===== src/rtl/mem_access.sv =====
// mem_access: minuteCore memory stage -- issues LOAD/STORE on the dmem port, aligns load data, passes ALU results and exceptions through.
module mem_access #(
    parameter int ADDR_W = 32,
    parameter int DATA_W = 32,
    parameter int EX_W   = 4
) (
    input  logic              clk,
    input  logic              reset,
    input  logic [ADDR_W-1:0] PC_in,
    input  logic [EX_W-1:0]   exception_in,
    input  logic              exception_in_valid,
    input  logic              pipeline_in_valid,
    input  logic [4:0]        opcode_in,
    input  logic [2:0]        funct_in,
    input  logic [DATA_W-1:0] result_in,
    input  logic [DATA_W-1:0] store_data_in,
    input  logic [4:0]        rd_addr_in,
    input  logic              rd_wr_enable_in,
    input  logic              nop_instr_in,
    input  logic              flush,
    output logic              stall,
    output logic [ADDR_W-1:0] dmem_addr,
    output logic              dmem_rd_enable,
    output logic              dmem_wr_enable,
    output logic [DATA_W-1:0] dmem_wr_data,
    output logic [3:0]        dmem_wr_strobe,
    input  logic [DATA_W-1:0] dmem_rd_data,
    input  logic              dmem_ready,
    output logic [ADDR_W-1:0] PC_out,
    output logic [EX_W-1:0]   exception_out,
    output logic              exception_out_valid,
    output logic              pipeline_out_valid,
    output logic [4:0]        rd_addr_out,
    output logic [DATA_W-1:0] rd_data_out,
    output logic              rd_wr_enable_out
);
    localparam logic STATE_IDLE     = 1'b0;
    localparam logic STATE_MEM_WAIT = 1'b1;

    localparam logic [4:0] OP_LOAD  = 5'b00000;
    localparam logic [4:0] OP_STORE = 5'b01000;

    localparam logic [EX_W-1:0] EXC_ILLEGAL        = EX_W'(2);
    localparam logic [EX_W-1:0] EXC_LOAD_MISALIGN  = EX_W'(4);
    localparam logic [EX_W-1:0] EXC_STORE_MISALIGN = EX_W'(6);

    logic              state;
    logic              flush_pending;
    logic [ADDR_W-1:0] pend_pc;
    logic [4:0]        pend_rd;
    logic              pend_wr;
    logic [2:0]        pend_funct;
    logic [1:0]        pend_off;

    logic              is_load;
    logic              is_store;
    logic              is_mem;
    logic              funct_illegal;
    logic              misaligned;
    logic [3:0]        store_strobe;
    logic [DATA_W-1:0] store_data;
    logic [DATA_W-1:0] shifted;
    logic [DATA_W-1:0] load_data;
    logic              discard;

    assign stall = (state == STATE_MEM_WAIT);

    // Classify the incoming bundle and build the store lane pattern from the low address bits.
    always_comb begin
        is_load       = (opcode_in == OP_LOAD) && !nop_instr_in && !exception_in_valid;
        is_store      = (opcode_in == OP_STORE) && !nop_instr_in && !exception_in_valid;
        is_mem        = is_load || is_store;
        funct_illegal = is_load ? (funct_in == 3'b011 || funct_in[2:1] == 2'b11)
                                : (is_store && funct_in >= 3'b011);
        misaligned    = (funct_in[1:0] == 2'b01 && result_in[0])
                     || (funct_in[1:0] == 2'b10 && result_in[1:0] != 2'b00);
        store_strobe  = (funct_in[1:0] == 2'b00) ? 4'b0001 << result_in[1:0]
                      : (funct_in[1:0] == 2'b01) ? 4'b0011 << {result_in[1], 1'b0}
                      : 4'b1111;
        store_data    = (funct_in[1:0] == 2'b00) ? {4{store_data_in[7:0]}}
                      : (funct_in[1:0] == 2'b01) ? {2{store_data_in[15:0]}}
                      : store_data_in;
    end

    // Select the addressed byte/half from the returned word and sign- or zero-extend it (funct[2] marks unsigned).
    always_comb begin
        shifted   = dmem_rd_data >> {pend_off, 3'b000};
        load_data = (pend_funct[1:0] == 2'b00) ? {{24{~pend_funct[2] & shifted[7]}}, shifted[7:0]}
                  : (pend_funct[1:0] == 2'b01) ? {{16{~pend_funct[2] & shifted[15]}}, shifted[15:0]}
                  : dmem_rd_data;
        discard   = flush || flush_pending;
    end

    // Stage state machine: accept in IDLE, hold the dmem request in MEM_WAIT until ready, then retire.
    always_ff @(posedge clk or negedge reset) begin
        if (!reset) begin
            state               <= STATE_IDLE;
            flush_pending       <= 1'b0;
            pend_pc             <= '0;
            pend_rd             <= '0;
            pend_wr             <= 1'b0;
            pend_funct          <= '0;
            pend_off            <= '0;
            dmem_addr           <= '0;
            dmem_rd_enable      <= 1'b0;
            dmem_wr_enable      <= 1'b0;
            dmem_wr_data        <= '0;
            dmem_wr_strobe      <= '0;
            PC_out              <= '0;
            exception_out       <= '0;
            exception_out_valid <= 1'b0;
            pipeline_out_valid  <= 1'b0;
            rd_addr_out         <= '0;
            rd_data_out         <= '0;
            rd_wr_enable_out    <= 1'b0;
        end else if (state == STATE_IDLE) begin
            if (pipeline_in_valid && !flush) begin
                if (is_mem && !funct_illegal && !misaligned) begin
                    state              <= STATE_MEM_WAIT;
                    dmem_addr          <= {result_in[ADDR_W-1:2], 2'b00};
                    dmem_rd_enable     <= is_load;
                    dmem_wr_enable     <= is_store;
                    dmem_wr_data       <= is_store ? store_data : '0;
                    dmem_wr_strobe     <= is_store ? store_strobe : 4'b0000;
                    pend_pc            <= PC_in;
                    pend_rd            <= rd_addr_in;
                    pend_wr            <= rd_wr_enable_in;
                    pend_funct         <= funct_in;
                    pend_off           <= result_in[1:0];
                    pipeline_out_valid <= 1'b0;
                end else begin
                    PC_out             <= PC_in;
                    rd_addr_out        <= rd_addr_in;
                    rd_data_out        <= result_in;
                    pipeline_out_valid <= 1'b1;
                    if (is_mem) begin
                        exception_out       <= funct_illegal ? EXC_ILLEGAL
                                             : is_load ? EXC_LOAD_MISALIGN : EXC_STORE_MISALIGN;
                        exception_out_valid <= 1'b1;
                        rd_wr_enable_out    <= 1'b0;
                    end else begin
                        exception_out       <= exception_in_valid ? exception_in : '0;
                        exception_out_valid <= exception_in_valid;
                        rd_wr_enable_out    <= rd_wr_enable_in && !exception_in_valid && !nop_instr_in;
                    end
                end
            end else begin
                pipeline_out_valid <= 1'b0;
            end
        end else if (dmem_ready) begin
            state               <= STATE_IDLE;
            dmem_rd_enable      <= 1'b0;
            dmem_wr_enable      <= 1'b0;
            dmem_wr_strobe      <= 4'b0000;
            flush_pending       <= 1'b0;
            PC_out              <= pend_pc;
            rd_addr_out         <= pend_rd;
            rd_data_out         <= dmem_rd_enable ? load_data : '0;
            exception_out       <= '0;
            exception_out_valid <= 1'b0;
            pipeline_out_valid  <= !discard;
            rd_wr_enable_out    <= !discard && dmem_rd_enable && pend_wr && (pend_rd != 5'd0);
        end else if (flush) begin
            flush_pending <= 1'b1;
        end
    end
endmodule


===== config.mk =====
export PLATFORM = asap7
export DESIGN_NAME = mem_access
export DESIGN_NICKNAME = d
export VERILOG_FILES = /design/src/rtl/mem_access.sv
export SDC_FILE = /design/constraint.sdc
export NUM_CORES = 1
export LEC_CHECK = 0
export BUFFER_PORTS_ARGS = -buffer_cell BUFx2_ASAP7_75t_R
export CAP_MARGIN = 20
export CORE_MARGIN = 2
export CORE_UTILIZATION = 30
export CORNER = BC
export CTS_CLUSTER_SIZE = 20
export DETAILED_ROUTE_END_ITERATION = 12
export PLACE_DENSITY = 0.63
export SYNTH_ARGS = -nofsm -noshare
export SYNTH_HDL_FRONTEND = slang
export SYNTH_SLANG_ARGS = --single-unit

===== constraint.sdc =====
# times in ps, capacitances in fF
create_clock -name clk -period 260 [get_ports clk]
set_input_delay 39 -clock clk [delete_from_list [all_inputs] [get_ports clk]]
set_output_delay 39 -clock clk [all_outputs]
set_load 0.5 [all_outputs]

==> results of run 1 <==
## synthesized netlist by cell type, types with 2 or more instances
cell         number
BUFx3             8
OR5x1             2
AO31x2            7
BUFx2            79
AND4x1            3
AO22x1           16
AOI22x1          11
OR4x1             5
AND2x2           96
INVx1           172
OR2x2            10
OA21x2           87
AO21x1          146
AND3x1           50
NOR2x1           46
AO221x1          33
OR3x1            22
NAND2x1          62
AOI21x1          38
OAI21x1          19
BUFx6f            3
OA211x2          25
DFFASRHQNx1     189
## worst max-delay path, stage by stage, from the launching register on
cell,delay [ps]
DFFASRHQNx1,55
INVx1,25
AND2x2,35
NOR2x2,18
BUFx6f,21
AOI21x1,22
## power breakdown
part	switching, mW	internal [mW]	leakage (nW)
registers	0.0602	0.945	21.6
logic	0.278	0.296	80.4
clock network	0.512	0.702	6.96
total	0.850	1.94	109
## state kept, by name, indices dropped and copies added, names as in the netlist, 2 cells and up
register,flops
dmem_addr,30
exception_out,4
dmem_wr_data,32
dmem_wr_strobe,4
rd_data_out,32
rd_addr_out,5
pend_off,2
PC_out,32
pend_funct,3
pend_rd,5
pend_pc,32
## stage by stage
stage | power (mW) | instance area [um^2] | hold slack, ps | cells | setup WS (ps)
floorplan | 1.33 | 163 | 22.1 | 1329 | 36.6
global placement | 1.56 | 187 | 38.4 | 1732 | 5.78
detailed placement | 1.56 | 187 | 38.9 | 1732 | 3.70
CTS | 2.81 | 203 | 0.0471 | 1875 | 33.3
global route | 2.88 | 203 | 0.244 | 1882 | 19.3
finish | 2.79 | 203 | 2.19 | 1882 | 25.1
## cell families (layout without fill, tap and decap cells)
kind of cell    count (synthesis)  count (layout)  synth area share
compound gates                387             387             0.273
flops                         189             189             0.462
other cells                     2             191          0.000564
simple gates                  299             299             0.171
buf+inv                       263             650            0.0937
## final timing paths
kind	start	to	slack, ps	cells after the start
worst min-delay path	PC_in[12]	pend_pc[12]	2	3
max in group asynchronous	reset	rd_data_out[0]	179	4
worst min register to register	rd_data_out[15]	rd_data_out[15]	39	1
worst max-delay path	stall	PC_out[27]	25	5
min in group asynchronous	reset	pend_pc[25]	9	3
worst max register to register	stall	PC_out[27]	25	5
## routing by layer
metal,wire [um],global-route usage,vias to the layer above
M2,1750,0.175,7184
M7,0,0,-
M6,0,0,0
M3,2160,0.148,988
M4,611,0.0431,200
M5,264,0.0271,0
M1,-,-,4719
## cell type report
type	instances	area, um^2
fill	2502	305
tap	166	4.84
clock inverter	11	1.98
multi-input combinational	686	68.9
timing repair buffer	446	34.2
clock buffer	21	6.07
sequential	189	71.6
tie	191	8.35
inverter	172	7.52
==> flow_summary_export.csv, run 1 <==
group,metric,value,unit
grt,grt_use_total,0.0799,
timing,worst_pin_slew,158,ps
detailed_routing,drc,0,
setup_path,path_class,"reg2reg",
setup_path,critPathMaxFanout,38,
floorplan,ios,300,
layout,antenna_cells,0,
floorplan,dieWidth,26.7,um
placed_design,gp_congestion,0.580,
logic_synthesis,yosys_warnings,1,
layout,fin_nets,1856,
logic_synthesis,syn_avg_cell_area,0.136,um^2
detailed_routing,finalWirelength,4.79,mm
clocking,htreeDepth,4,
power_and_ir_drop,worst_ir_drop_vdd,0.00533,V
min_path,worstHoldPathType,"in2reg",
setup_path,critPathArrivalTime,282,ps
logic_synthesis,synth_top_cells_by_area,"DFFASRHQNx1 (46%), AO21x1 (8.2%), OA21x2 (5.7%)",
logic_synthesis,synthesis.area,155,um^2
clocking,numCtsBuffers,17,
detailed_routing,ant_nets,0,
layout,drive_gt1_frac,0.414,
timing,period_share,0.903,
placed_design,port-buffer-count,297,
layout,final_util,0.400,
flow_run,drv_cap,0,
logic_synthesis,synth_cells,1140,
clocking,ctsResizeCount,0,
floorplan,core.rowCount,83,
setup_path,startpoint_type,"flip-flop",
layout,layout_common_cells,"BUFx2 (414), DFFASRHQNx1 (189), TIEHIx1 (189)",
timing,clock_skew,5.32,ps
timing,setup_viol,0,
timing,fmax,4260,MHz
grt,first_global_vias,11700,
clocking,clk_path_buf_depth,2,
timing,fin_crit,235,ps
floorplan,die_y,26.7,um
clocking,cts_tree,"built",
clocking,clk_latency,63,ps
floorplan,initial_core_util,0.305,
layout,final_common_cell,"BUFx2",
detailed_routing,vias,13100,
logic_synthesis,synthArstFlopShare,1.00,
detailed_routing,initialDrtViolationCount,338,
placed_design,detailed_place_hpwl,3.51,mm
detailed_routing,via_per_inst,6.96,
floorplan,die-area,715,um^2
logic_synthesis,ys_dominant_reg_cell,"DFFASRHQNx1",
layout,areaGrowthSynthToFinish,31.2,%
timing,slew_headroom,0.505,
floorplan,core,508,um^2
clocking,cts_root_buf,"BUFx8",
logic_synthesis,synth_top_area_share,0.462,
detailed_routing,wl_per_cell,2.54,um
clocking,cts_setup_buffers,0,
logic_synthesis,ys_types,34,
timing,fin_setup_tns,0,ps
grt,grt_max_degree,78,
setup_path,end_kind,"flip-flop",
clocking,cts.clk_slew.worst_paths,12,ps
grt,overflow,0,
logic_synthesis,synth-seq-area-share,0.462,
clocking,clock_sinks,189,
clocking,holdBufCountCts,111,
power_and_ir_drop,cellLeakagePower,109,nW
grt,grt_pass1_wl,7.01,mm
detailed_routing,drtPass1Iterations,4,
logic_synthesis,ys_ff_latch,189,
timing,hold_viol,0,
status,status,"finished, final reports clean",
timing,rsz0062_at_grt,"no",
timing,drv_slew,0,
logic_synthesis,yosysTopAreaCell,"DFFASRHQNx1",
setup_path,worstPathRequired,307,ps
power_and_ir_drop,power_density,13700,mW/mm^2
No activity file was read; power rests on OpenSTA's default activity.
==> inputs of run 2 (changes only) <==
Clock period 260 ps to 280 ps, I/O delays scaled along.
==> flow_summary_export.csv, run 2 (synthesis results as in run 1) <==
group,metric,value,unit
status,status,"finished, final reports clean",
timing,fin_crit,250,ps
grt,grt_max_degree,78,
power_and_ir_drop,power_density,12900,mW/mm^2
setup_path,worstPathRequired,327,ps
timing,period_share,0.893,
clocking,cts_root_buf,"BUFx8",
setup_path,path_class,"reg2reg",
timing,clock_skew,5.39,ps
detailed_routing,via_per_inst,6.96,
floorplan,die-area,715,um^2
clocking,clk_path_buf_depth,2,
placed_design,gp_congestion,0.553,
clocking,holdBufCountCts,90,
power_and_ir_drop,worst_ir_drop_vdd,0.00486,V
power_and_ir_drop,cellLeakagePower,108,nW
layout,areaGrowthSynthToFinish,29.6,%
timing,rsz0062_at_grt,"no",
setup_path,rr_worst_depth,5,
clocking,numCtsBuffers,17,
floorplan,initial_core_util,0.305,
detailed_routing,wl_m4,585,um
floorplan,die_y,26.7,um
power_and_ir_drop,power,2.59,mW
clocking,cts_setup_buffers,0,
timing,drv_slew,0,
detailed_routing,drc,0,
timing,fin_ws,30.1,ps
timing,worst_pin_slew,184,ps
layout,final_common_cell,"BUFx2",
placed_design,port-buffer-count,297,
clocking,cts.clk_slew.worst_paths,11,ps
floorplan,dieWidth,26.7,um
detailed_routing,drtPass1Iterations,4,
layout,drive_gt1_frac,0.406,
timing,setup_viol,0,
setup_path,end_kind,"flip-flop",
clocking,htreeDepth,4,
clocking,ctsResizeCount,0,
min_path,worstHoldPathType,"in2reg",
timing,fmax,4000,MHz
clocking,clk_latency,61,ps
grt,grt_use_total,0.0795,
layout,layout_common_cells,"BUFx2 (389), DFFASRHQNx1 (189), TIEHIx1 (189)",
setup_path,critPathArrivalTime,296,ps
detailed_routing,ant_nets,0,
floorplan,core.rowCount,83,
detailed_routing,wl_m3,2.12,mm
timing,fin_setup_tns,0,ps
detailed_routing,wl_m2,1.77,mm
floorplan,core,508,um^2
placed_design,detailed_place_hpwl,3.52,mm
detailed_routing,finalWirelength,4.76,mm
layout,final_cell_area,201,um^2
clocking,cts_tree,"built",
timing,slew_headroom,0.427,
setup_path,critPathMaxFanout,38,
setup_path,startpoint_type,"flip-flop",
grt,overflow,0,
layout,antenna_cells,0,
flow_run,drv_cap,0,
grt,first_global_vias,11500,
placed_design,place_area,187,um^2
placed_design,dp_worst_setup_slack,20.5,ps
detailed_routing,initialDrtViolationCount,280,
grt,grt_pass1_wl,6.99,mm
timing,hold_viol,0,
clocking,clock_sinks,189,
min_path,min_path_cells,3,
floorplan,ios,300,
layout,fin_nets,1833,
detailed_routing,vias,12900,
detailed_routing,wl_per_cell,2.56,um
run 2: worst paths after layout:
path / endpoint / slack [ps] / from
min: pend_pc[29] / 4 / PC_in[29]
max reg2reg: PC_out[29] / 30 / stall
min in group asynchronous: PC_out[19] / 12 / reset
min reg2reg: rd_data_out[7] / 39 / rd_data_out[7]
max in group asynchronous: rd_data_out[4] / 150 / reset
max: PC_out[29] / 30 / stall
run 2: cell type report:
type,instances,area [um^2]
Multi-Input combinational cell,686,68.9
Tap cell,166,4.84
Clock buffer,23,6.37
Clock inverter,9,1.28
Sequential cell,189,71.6
Tie cell,191,8.35
Fill cell,2524,307
Timing Repair Buffer,423,32.1
Inverter,172,7.52
run 2: metal layers:
metal,global-route usage,up-vias,part of all wire
M7,0,-,0
M6,0,0,0
M5,0.0290,2,0.058
M4,0.0407,202,0.12
M3,0.146,876,0.45
M2,0.176,7190,0.37
M1,-,4673,-
run 2: worst max-delay path, cell delays in order, from the launching register on:
cell	delay, ps
DFFASRHQNx1	53
INVx1	23
AND2x2	51
NOR2x2	22
BUFx6f	23
AOI21x1	20
run 2: report_power, final:
group | internal, mW | leakage (nW) | switching [mW]
logic | 0.270 | 78.9 | 0.254
registers | 0.877 | 21.6 | 0.0585
clock network | 0.670 | 7.00 | 0.458
run 2: through the flow:
step / hold WS (ps) / std cells / utilization
after floorplan: 25.1 / 1329 / -
after global placement: 38.6 / 1735 / 0.367
after detailed placement: 39.1 / 1735 / 0.367
after CTS: 0.335 / 1857 / 0.395
after global routing: 0.864 / 1859 / 0.396
final: 4.19 / 1859 / 0.396
==> inputs of run 3 (changes only) <==
Settings changed: CTS_BUF_LIST set to BUFx4_ASAP7_75t_R.
==> flow_summary_export.csv, run 3 (synthesis results as in run 1) <==
group,metric,value,unit
setup_path,worstPathRequired,328,ps
layout,final_cells,1897,
detailed_routing,drc,0,
layout,areaGrowthSynthToFinish,28.6,%
layout,fin_nets,1871,
grt,overflow,0,
detailed_routing,initialDrtViolationCount,310,
placed_design,gp_congestion,0.553,
placed_design,place_area,187,um^2
setup_path,critPathArrivalTime,301,ps
timing,setup_viol,0,
floorplan,ios,300,
layout,final_util,0.393,
detailed_routing,finalWirelength,4.81,mm
timing,fin_setup_tns,0,ps
layout,final_common_cell,"BUFx2",
detailed_routing,drtPass1Iterations,4,
detailed_routing,wl_m2,1.77,mm
layout,final_cell_area,200,um^2
setup_path,critPathMaxFanout,38,
placed_design,dp_worst_setup_slack,20.5,ps
flow_run,drv_cap,0,
detailed_routing,ant_nets,0,
clocking,cts_tree,"built",
power_and_ir_drop,worst_ir_drop_vdd,0.00352,V
min_path,worstHoldPathType,"in2reg",
setup_path,crit_path_cell_trace,"INVx1 > AND2x2 > NOR2x2 > BUFx6f > AOI21x1",
layout,layout_common_cells,"BUFx2 (426), DFFASRHQNx1 (189), TIEHIx1 (189)",
floorplan,die-area,715,um^2
min_path,min_path_cells,4,
setup_path,rr_worst_depth,5,
setup_path,r2r_end,"PC_out[29]",
timing,slew_headroom,0.414,
layout,antenna_cells,0,
detailed_routing,vias,13100,
timing,fmax,3960,MHz
placed_design,port-buffer-count,297,
timing,hold_viol,0,
clocking,cts.clk_slew.worst_paths,23,ps
grt,grt_use_total,0.0803,
setup_path,end_kind,"flip-flop",
timing,worst_pin_slew,187,ps
timing,fin_ws,27.7,ps
clocking,numCtsBuffers,17,
min_path,worstHoldEndpoint,"flush_pending",
power_and_ir_drop,cellLeakagePower,104,nW
grt,grt_max_degree,78,
min_path,min_from,"flush",
clocking,clk_path_buf_depth,2,
clocking,cts_root_buf,"BUFx4",
setup_path,r2r_start,"stall",
clocking,htreeDepth,4,
timing,drv_slew,0,
floorplan,dieWidth,26.7,um
clocking,clock_sinks,189,
floorplan,core.rowCount,83,
timing,fin_crit,252,ps
placed_design,detailed_place_hpwl,3.52,mm
placed_design,dp_cells,1735,
setup_path,path_class,"reg2reg",
setup_path,cpPeakStageDelay,56,ps
setup_path,reg2reg_slack,28,ps
setup_path,slowest_stage,"DFFASRHQNx1",
setup_path,startpoint_type,"flip-flop",
detailed_routing,wl_m3,2.16,mm
clocking,clk_latency,64,ps
power_and_ir_drop,power_density,10200,mW/mm^2
floorplan,die_y,26.7,um
floorplan,core,508,um^2
layout,drive_gt1_frac,0.419,
detailed_routing,wl_per_cell,2.53,um
floorplan,initial_core_util,0.305,
detailed_routing,wl_m4,600,um
grt,grt_pass1_wl,7.07,mm
timing,clock_skew,5.43,ps
grt,first_global_vias,11700,
timing,period_share,0.901,
status,status,"finished, final reports clean",
detailed_routing,via_per_inst,6.90,
timing,rsz0062_at_grt,"no",
[run 3: cell count changes in the layout (fill, tap and decap cells not counted), sizes merged]
cell,change
INV,+5
BUF,+33
[run 3: layout make-up]
type | instances | area [um^2]
tie cells | 191 | 8.35
flip-flops and latches | 189 | 71.6
well taps | 166 | 4.84
repair buffers | 461 | 34.9
clock buffers | 18 | 1.84
multi-input cells | 686 | 68.9
clock inverters | 14 | 1.57
fillers | 2540 | 309
inverters | 172 | 7.52
[run 3: how the worst max path moves through the flow]
stage	endpoint	start	slack [ps]	depth (start not counted)
4_1_cts	rd_data_out[9]	pend_off[0]	33	5
2_1_floorplan	dmem_wr_strobe[2]	opcode_in[1]	54	8
3_3_place_gp	pend_pc[22]	opcode_in[1]	24	8
5_1_grt	PC_out[25]	stall	16	5
3_5_place_dp	pend_pc[20]	opcode_in[1]	20	8
6_report	PC_out[29]	stall	28	5
[run 3: report_power, final]
part	switching, mW	leakage (nW)	internal [mW]
registers	0.0584	21.6	0.869
logic	0.258	80.6	0.278
clock network	0.392	2.21	0.183
[run 3: worst max-delay path: cells and delay by family, from the launching register on]
kind                   cells  cell delay, ps
DFF                        1              56
AOI/OAI and AO/OA          1              20
buffers and inverters      2              46
and+or+nand+nor            2              73
[run 3: repair_timing]
action | in CTS | in global routing
hold endpoints to repair | 123 | 2
resized for setup | 0 | 0
hold buffers | 128 | 2
setup buffers | 0 | 0
[run 3: metal layers]
layer,vias up,track usage,share of wire
M1,4749,-,-
M2,7249,0.179,0.37
M3,901,0.148,0.45
M4,196,0.0393,0.12
M5,0,0.0303,0.057
M6,0,0,0
M7,-,0,0
[run 3: stage by stage]
| step | hold slack, ps | power, mW |
|---|---|---|
| 6_report | 6.84 | 2.04 |
| 5_1_grt | 0.274 | 2.12 |
| 4_1_cts | 0.0768 | 2.06 |
| 3_5_place_dp | 39.1 | 1.45 |
| 3_3_place_gp | 38.6 | 1.45 |
| 2_1_floorplan | 25.1 | 1.24 |
